--- config.mk ---
export PLATFORM = asap7
export DESIGN_NAME = mem_port_arbiter
export DESIGN_NICKNAME = d
export VERILOG_FILES = /design/src/rtl/misc_v_mem_pkg.sv /design/src/rtl/mem_port_arbiter_streak.sv /design/src/rtl/mem_port_arbiter.sv
export SDC_FILE = /design/constraint.sdc
export NUM_CORES = 1
export LEC_CHECK = 0
export BUFFER_PORTS_ARGS = -buffer_cell BUFx2_ASAP7_75t_R
export CAP_MARGIN = 25
export CORE_MARGIN = 1.2
export CORE_UTILIZATION = 47
export CORNER = TC
export DETAILED_ROUTE_END_ITERATION = 10
export PLACE_DENSITY = 0.81
export SLEW_MARGIN = 20
export SYNTH_ARGS = -nofsm -noshare
export SYNTH_HDL_FRONTEND = slang
export SYNTH_SLANG_ARGS = --single-unit
--- constraint.sdc ---
# times in ps, capacitances in fF
create_clock -name clk -period 500 [get_ports clk]
set_clock_uncertainty 15 [all_clocks]
set_input_delay 100 -clock clk [delete_from_list [all_inputs] [get_ports clk]]
set_output_delay 100 -clock clk [all_outputs]
set_load 0.5 [all_outputs]
--- src/rtl/misc_v_mem_pkg.sv ---
// Shared memory-subsystem definitions for the CPU, the unified memory and
// the IF/MEM port arbiter: bus widths, the default memory-mapped I/O word
// address, the starvation limit and the arbiter owner encoding.
package misc_v_mem_pkg;

    localparam int unsigned MEM_ADDR_W         = 16;
    localparam int unsigned MEM_DATA_W         = 16;
    localparam logic [15:0] IO_ADDR_DEFAULT    = 16'hFFFF;
    localparam int unsigned STARVE_MAX_DEFAULT = 4;

    // Which requester owns the memory response in the following cycle.
    // IO accesses are tracked separately because they can coexist with an
    // IF memory grant in the same cycle.
    typedef enum logic [1:0] {
        OWN_NONE   = 2'd0,
        OWN_IF     = 2'd1,
        OWN_DM_MEM = 2'd2
    } owner_e;

endpackage

--- src/rtl/mem_port_arbiter_streak.sv ---
// Saturating streak counter for the memory port arbiter.
// Counts consecutive MEM-stage memory grants while a fetch is waiting.
//   clk     in   rising-edge clock
//   rst     in   asynchronous active-high reset
//   inc     in   increment (saturates at MAX)
//   clr     in   clear to zero (takes priority over inc)
//   at_max  out  count equals MAX
module arb_streak_counter #(
    parameter int unsigned MAX = 4
) (
    input  logic clk,
    input  logic rst,
    input  logic inc,
    input  logic clr,
    output logic at_max
);

    localparam int unsigned W = $clog2(MAX + 1);

    logic [W-1:0] cnt_q;

    assign at_max = (cnt_q == W'(MAX));

    always_ff @(posedge clk or posedge rst) begin
        if (rst) begin
            cnt_q <= '0;
        end else if (clr) begin
            cnt_q <= '0;
        end else if (inc && !at_max) begin
            cnt_q <= cnt_q + W'(1);
        end
    end

endmodule

--- src/rtl/mem_port_arbiter.sv ---
// Arbiter sharing the single-ported unified memory between instruction
// fetch (IF) and load/store (MEM). The MEM stage normally wins; after
// STARVE_MAX consecutive MEM grants with a fetch waiting, the fetch is forced
// through. Data word IO_ADDR maps to io_in/io_out and never uses the memory
// port, so an IO access can be granted alongside a fetch.
//   clk, reset                        clock, async active-high reset
//   if_req/if_addr                    fetch request
//   if_stall/if_valid/if_rdata        fetch stall, response pulse, data
//   dm_req/dm_we/dm_addr/dm_wdata     load/store request
//   dm_stall/dm_valid/dm_rdata        load/store stall, response pulse, data
//   mem_en/mem_we/mem_addr/mem_wdata  memory macro command (all 0 when idle)
//   mem_rdata                         memory read data, cycle after mem_en
//   io_in/io_out                      external input port / output register
module mem_port_arbiter
    import misc_v_mem_pkg::*;
#(
    parameter int unsigned       ADDR_W     = MEM_ADDR_W,
    parameter int unsigned       DATA_W     = MEM_DATA_W,
    parameter logic [ADDR_W-1:0] IO_ADDR    = ADDR_W'(IO_ADDR_DEFAULT),
    parameter int unsigned       STARVE_MAX = STARVE_MAX_DEFAULT
) (
    input  logic              clk,
    input  logic              reset,
    input  logic              if_req,
    input  logic [ADDR_W-1:0] if_addr,
    output logic              if_stall,
    output logic              if_valid,
    output logic [DATA_W-1:0] if_rdata,
    input  logic              dm_req,
    input  logic              dm_we,
    input  logic [ADDR_W-1:0] dm_addr,
    input  logic [DATA_W-1:0] dm_wdata,
    output logic              dm_stall,
    output logic              dm_valid,
    output logic [DATA_W-1:0] dm_rdata,
    output logic              mem_en,
    output logic              mem_we,
    output logic [ADDR_W-1:0] mem_addr,
    output logic [DATA_W-1:0] mem_wdata,
    input  logic [DATA_W-1:0] mem_rdata,
    input  logic [DATA_W-1:0] io_in,
    output logic [DATA_W-1:0] io_out
);

    owner_e            owner_q, owner_d;
    logic              io_pend_q;
    logic              dm_we_q;
    logic [DATA_W-1:0] io_rdata_q;

    logic dm_io, dm_mem;
    logic if_grant, dm_mem_grant, dm_io_grant, dm_grant;
    logic at_max, streak_inc, streak_clr;

    arb_streak_counter #(
        .MAX (STARVE_MAX)
    ) u_streak (
        .clk    (clk),
        .rst    (reset),
        .inc    (streak_inc),
        .clr    (streak_clr),
        .at_max (at_max)
    );

    // Grant and memory command; no grants at all while reset is held.
    always_comb begin
        dm_io        = dm_req & (dm_addr == IO_ADDR);
        dm_mem       = dm_req & ~dm_io;
        if_grant     = ~reset & if_req & (~dm_mem | at_max);
        dm_mem_grant = ~reset & dm_mem & ~(if_req & at_max);
        dm_io_grant  = ~reset & dm_io;
        dm_grant     = dm_mem_grant | dm_io_grant;

        if_stall = if_req & ~if_grant;
        dm_stall = dm_req & ~dm_grant;

        streak_inc = dm_mem_grant & if_req & ~if_grant;
        streak_clr = if_grant | ~if_req;

        mem_en    = 1'b0;
        mem_we    = 1'b0;
        mem_addr  = '0;
        mem_wdata = '0;
        owner_d   = OWN_NONE;
        if (if_grant) begin
            mem_en   = 1'b1;
            mem_addr = if_addr;
            owner_d  = OWN_IF;
        end else if (dm_mem_grant) begin
            mem_en    = 1'b1;
            mem_we    = dm_we;
            mem_addr  = dm_addr;
            mem_wdata = dm_wdata;
            owner_d   = OWN_DM_MEM;
        end
    end

    always_ff @(posedge clk or posedge reset) begin
        if (reset) begin
            owner_q    <= OWN_NONE;
            io_pend_q  <= 1'b0;
            dm_we_q    <= 1'b0;
            io_rdata_q <= '0;
            io_out     <= '0;
        end else begin
            owner_q   <= owner_d;
            io_pend_q <= dm_io_grant;
            dm_we_q   <= dm_grant & dm_we;
            if (dm_io_grant && !dm_we) begin
                io_rdata_q <= io_in;
            end
            if (dm_io_grant && dm_we) begin
                io_out <= dm_wdata;
            end
        end
    end

    // Responses appear the cycle after the grant; data is zero otherwise.
    always_comb begin
        if_valid = (owner_q == OWN_IF);
        if_rdata = if_valid ? mem_rdata : '0;
        dm_valid = (owner_q == OWN_DM_MEM) | io_pend_q;
        dm_rdata = '0;
        if (!dm_we_q) begin
            if (owner_q == OWN_DM_MEM) begin
                dm_rdata = mem_rdata;
            end else if (io_pend_q) begin
                dm_rdata = io_rdata_q;
            end
        end
    end

endmodule

==> flow_summary.ini, run 1 <==
[outcome]
status = completed

[placed_design]
dp.cells = 580
place_ws_ps = 64.0
place_congestion = 0.577
portBuffers = 170
hpwl_um = 897

[die]
io_pins = 171
chipHeight_um = 11.7
fp.coreArea_um2 = 82.3
die_x_um = 11.7
row_count = 33
initial_core_util_pct = 49.5
dieArea_um2 = 137

[synthesis]
synth_top_area_share_pct = 36.3
syn-cell-area_um2 = 40.7
yosys.area.top_type = DFFASRHQNx1
syn_avg_cell_area_um2 = 0.126
ys.flop_type = DFFASRHQNx1
ys_ff_latch = 39
netlist_instances = 324
synthMostInstantiatedCell = INVx1
synthArstFlopShare_pct = 100
synthTopCellsByCount = INVx1 (56), AOI21x1 (49), DFFASRHQNx1 (39), AND4x1 (36)
netlist_top_cells_area = DFFASRHQNx1 (36%), AOI21x1 (14%), AND4x1 (9.0%)
synth_cell_types = 29
ys_warn_count = 1
seq_area_frac_synth_pct = 36.3

[timing]
slew_viol_final = 0
fin_crit_ps = 440
fin_crit_sh_pct = 87.9
maxClockFrequency_mhz = 2270
setup_viol = 0
fin_ws_ps = 60.3
setup_tns_ps = 0
worst_pin_slew_ps = 190
relSlewSlack_pct = 40.7
rsz0062_at_grt = false
hold_viol = 0

[detailed_routing]
via_per_inst = 6.33
drt_iter0_markers = 66
drt.antenna.violating_nets = 0
vias = 3722
detail_route.wl_per_cell_um = 1.85
first_pass_iters = 4
drc = 0
drt-total-wl_mm = 1.09

[power_and_ir_drop]
leakage_nw = 48.9
total_power_mw = 0.177
ir_drop_uv = 1230
power_density_nw_per_um2 = 3170

[min_path]
min_path_type = in -> async

[grt]
grt_usage_pct = 9.40
overflow = 0
grt_max_degree = 34
grt_pass1_wl_mm = 1.71
grt_pass1_vias = 3611

[worst_setup_path]
r2r_slack_ps = 250
r2r_start = u_streak.cnt_q[0]
arrival_ps = 325
critPathKind = in -> out
reg2regPathDepth = 5
worstPathMaxFanout = 18
cp-end-kind = primary output
startpoint_type = input port
critPathLaunch = dm_addr[9]
crit_required_ps = 385
r2r-end = dm_we_q

[clock_network]
post_cts_resized = 0
cts_hold_buf = 0
cts_buffers = 5
clkSinkCount = 39
cts_setup_buffers = 0
root_buffer = BUFx2
cts_tree = built
clk_pin_slew_ps = 36
clk_latency_ps = 54
htreeDepth = 2
cts.path.max_buffers = 2

[flow_run]
cap_violations = 0

[final_layout]
final_cells = 588
antennaDiodeCount = 0
nets = 606
drive_gt1_share_pct = 43.7
syn_to_final_growth_pct = 37.6
power breakdown:
group / switching (mW) / leakage [nW] / internal (mW) / total, mW
Clock: 0.0303 / 0.964 / 0.0260 / 0.0564
Combinational: 0.0233 / 40.2 / 0.0227 / 0.0460
Sequential: 0.000439 / 7.69 / 0.0745 / 0.0750
metrics by stage:
step / hold WS, ps / cell area (um2) / util, %
after floorplan: 40.2 / 42.4 / -
after global placement: 41.9 / 55.2 / 67.1
after detailed placement: 42.7 / 55.2 / 67.1
after CTS: 38.5 / 56.0 / 68.1
after global routing: 38.4 / 56.0 / 68.1
final: 38.1 / 56.0 / 68.1
layout make-up:
cell class	count	area, um2
fillers	458	26.2
multi-input cells	200	21.1
flip-flops and latches	39	14.8
repair buffers	179	13.2
inverters	57	2.51
well taps	66	1.92
tie cells	39	1.71
clock buffers	7	0.744
clock inverters	1	0.0729
logic make-up after synthesis:
logic type,Yosys count,synth area share [%]
AND/OR/NAND/NOR,126,29.1
buffers and inverters,84,11.9
AO/OA/AOI/OAI,74,22.6
flip-flops,39,36.3
other,1,0.107
worst max-delay path, stage by stage:
cell     delay (ps)
BUFx2            15
AND4x1           42
AND4x2           53
OA211x2          56
AO22x1           36
BUFx2            18
how the worst max path moves through the flow:
stage | end | slack, ps
2_1_floorplan | mem_addr[10] | 67
3_3_place_gp | mem_addr[3] | 68
3_5_place_dp | mem_addr[2] | 64
4_1_cts | mem_addr[2] | 64
5_1_grt | mem_addr[0] | 56
6_report | mem_addr[2] | 60
metal layers:
layer / GRT usage [%] / vias to the layer above / wire length, um
M7: 0 / - / 0
M2: 20.8 / 1888 / 394
M1: - / 1460 / -
M3: 16.8 / 285 / 464
M4: 4.39 / 89 / 135
M6: 0 / 0 / 0
M5: 4.65 / 0 / 93
flip-flops by register name (all words and copies together) (netlist names):
name and cells:
dm_we_q 1, io_out 16, u_streak.cnt_q 3, io_rdata_q 16
owner_q 2, io_pend_q 1
cell usage in the layout, fill, tap and decap left out:
master,n
BUFx2,175
INVx1,56
AOI21x1,49
DFFASRHQNx1,39
TIEHIx1,39
AND4x1,36
OR3x1,20
AND3x1,20
AND2x2,20
NAND2x1,17
AO22x2,11
BUFx3,8
AO22x1,5
NOR2x1,3
OR2x2,3
NAND3x1,2
AOI211x1,2
OR4x1,2
OA211x2,2
OA21x2,2
INVx2,1
OR5x1,1
AO21x1,1
AND4x2,1
AO31x2,1
NOR3x1,1
OAI21x1,1
INVx3,1
BUFx8,1
BUFx10,1
BUFx6f,1
Note: power is estimated with default switching activity, not from simulation.
==> inputs of run 2 (changes only) <==
- GPL_TIMING_DRIVEN: unset -> 0
==> flow_summary.ini, run 2 (synthesized netlist as in run 1, its figures left out) <==
[final_layout]
nets = 623
final_cells = 605
final_util_pct = 69.7
drive_gt1_share_pct = 45.5
layout_common_cells = BUFx2 (193), INVx1 (56), AOI21x1 (49)
final_common_cell = BUFx2
syn_to_final_growth_pct = 40.9
stdcell_area_um2 = 57.4
antennaDiodeCount = 0
top_regs = io_out (16), io_rdata_q (16), u_streak.cnt_q (3)

[worst_setup_path]
critPathKind = in -> out
critPathBufInv = 5
cp-end-kind = primary output
reg2regPathDepth = 5
r2r-end = dm_we_q
worstPathMaxFanout = 43
path_cells = BUFx3 -> INVx2 -> OA211x2 -> BUFx6f -> BUFx12f -> AO22x2 -> BUFx2
slowest_stage = OA211x2
crit_end = mem_addr[14]
cp_slowest_stage_delay_ps = 82
r2r_slack_ps = 228
r2r_start = u_streak.cnt_q[0]
crit_required_ps = 385
arrival_ps = 357
startpoint_type = input port
cp_top_family = buffers and inverters
critPathLaunch = reset
cp.depth = 7

[grt]
grt_max_degree = 44
grt_pass1_vias = 3715
overflow = 0
grt_usage_pct = 9.66
grt_pass1_wl_mm = 1.75

[clock_network]
clkSinkCount = 39
cts_buffers = 5
cts_setup_buffers = 0
clk_pin_slew_ps = 38
htreeDepth = 2
root_buffer = BUFx2
post_cts_resized = 0
cts_hold_buf = 0
cts.path.max_buffers = 2
clk_latency_ps = 55
cts_tree = built

[detailed_routing]
drt-total-wl_mm = 1.10
vias = 3801
drt_iter0_markers = 55
via_per_inst = 6.28
detail_route.wl_per_cell_um = 1.82
first_pass_iters = 4
drt.antenna.violating_nets = 0
drc = 0

[flow_run]
cap_violations = 0

[timing]
hold_viol = 0
slew_viol_final = 0
relSlewSlack_pct = 40.9
worst_pin_slew_ps = 189
rsz0062_at_grt = false
setup_tns_ps = 0
maxClockFrequency_mhz = 2120
fin_hold_ws_ps = 40.1
fin_crit_ps = 472
fin_crit_sh_pct = 94.5
fin_ws_ps = 27.6
setup_viol = 0

[die]
io_pins = 171
die_x_um = 11.7
initial_core_util_pct = 49.5
row_count = 33
chipHeight_um = 11.7
fp.coreArea_um2 = 82.3
dieArea_um2 = 137

[min_path]
min_path_type = reg -> reg

[outcome]
status = completed

[power_and_ir_drop]
leakage_nw = 51.1
ir_drop_uv = 1180
power_density_nw_per_um2 = 3060
total_power_mw = 0.176

[placed_design]
placed_cell_area_um2 = 56.6
dp.cells = 597
place_ws_ps = 25.5
place_congestion = 0.565
portBuffers = 169
hpwl_um = 928
run 2: cell count changes in the layout (fill, tap and decap cells not counted):
cell / change
BUFx2: +18
BUFx3: -2
BUFx12f: +1
BUFx8: -1
INVx5: +1
run 2: how the worst min path moves through the flow:
stage               slack (ps)            end           from  cells after the start
finish                      40  io_rdata_q[1]  io_rdata_q[1]                      1
global route                42  io_rdata_q[4]  io_rdata_q[4]                      1
CTS                         40  io_rdata_q[6]  io_rdata_q[6]                      1
detailed placement          43  io_rdata_q[6]  io_rdata_q[6]                      1
global placement            42  io_rdata_q[9]  io_rdata_q[9]                      1
floorplan                   40  io_rdata_q[0]  io_rdata_q[0]                      1
run 2: area by class of cell:
cell class / instances / area (um2)
Fill cell: 499 / 24.9
Multi-Input combinational cell: 200 / 21.1
Sequential cell: 39 / 14.8
Timing Repair Buffer: 169 / 12.3
Inverter: 57 / 2.51
Buffer: 27 / 2.32
Tap cell: 66 / 1.92
Tie cell: 39 / 1.71
Clock buffer: 6 / 0.569
Clock inverter: 2 / 0.175
run 2: report_power, final:
group	internal [mW]	leakage (nW)	switching [mW]	total, mW
Clock	0.0207	0.853	0.0324	0.0531
Combinational	0.0237	42.6	0.0238	0.0476
Sequential	0.0745	7.69	0.000408	0.0750
Total	0.119	51.1	0.0566	0.176
run 2: metal layers:
| layer | global-route usage [%] | routed length (um) | part of all wire [%] | up-vias |
|---|---|---|---|---|
| M1 | - | - | - | 1494 |
| M2 | 21.6 | 382 | 35 | 1921 |
| M3 | 17.3 | 479 | 44 | 299 |
| M4 | 4.83 | 157 | 14 | 87 |
| M5 | 4.16 | 81 | 7.4 | 0 |
| M6 | 0 | 0 | 0 | 0 |
| M7 | 0 | 0 | 0 | - |
run 2: worst reg2reg max path, stage delays in order (launching register included):
cell         delay (ps)
DFFASRHQNx1          82
AND2x2               34
AO31x2               23
NOR3x1               36
BUFx3                39
OA21x2               27
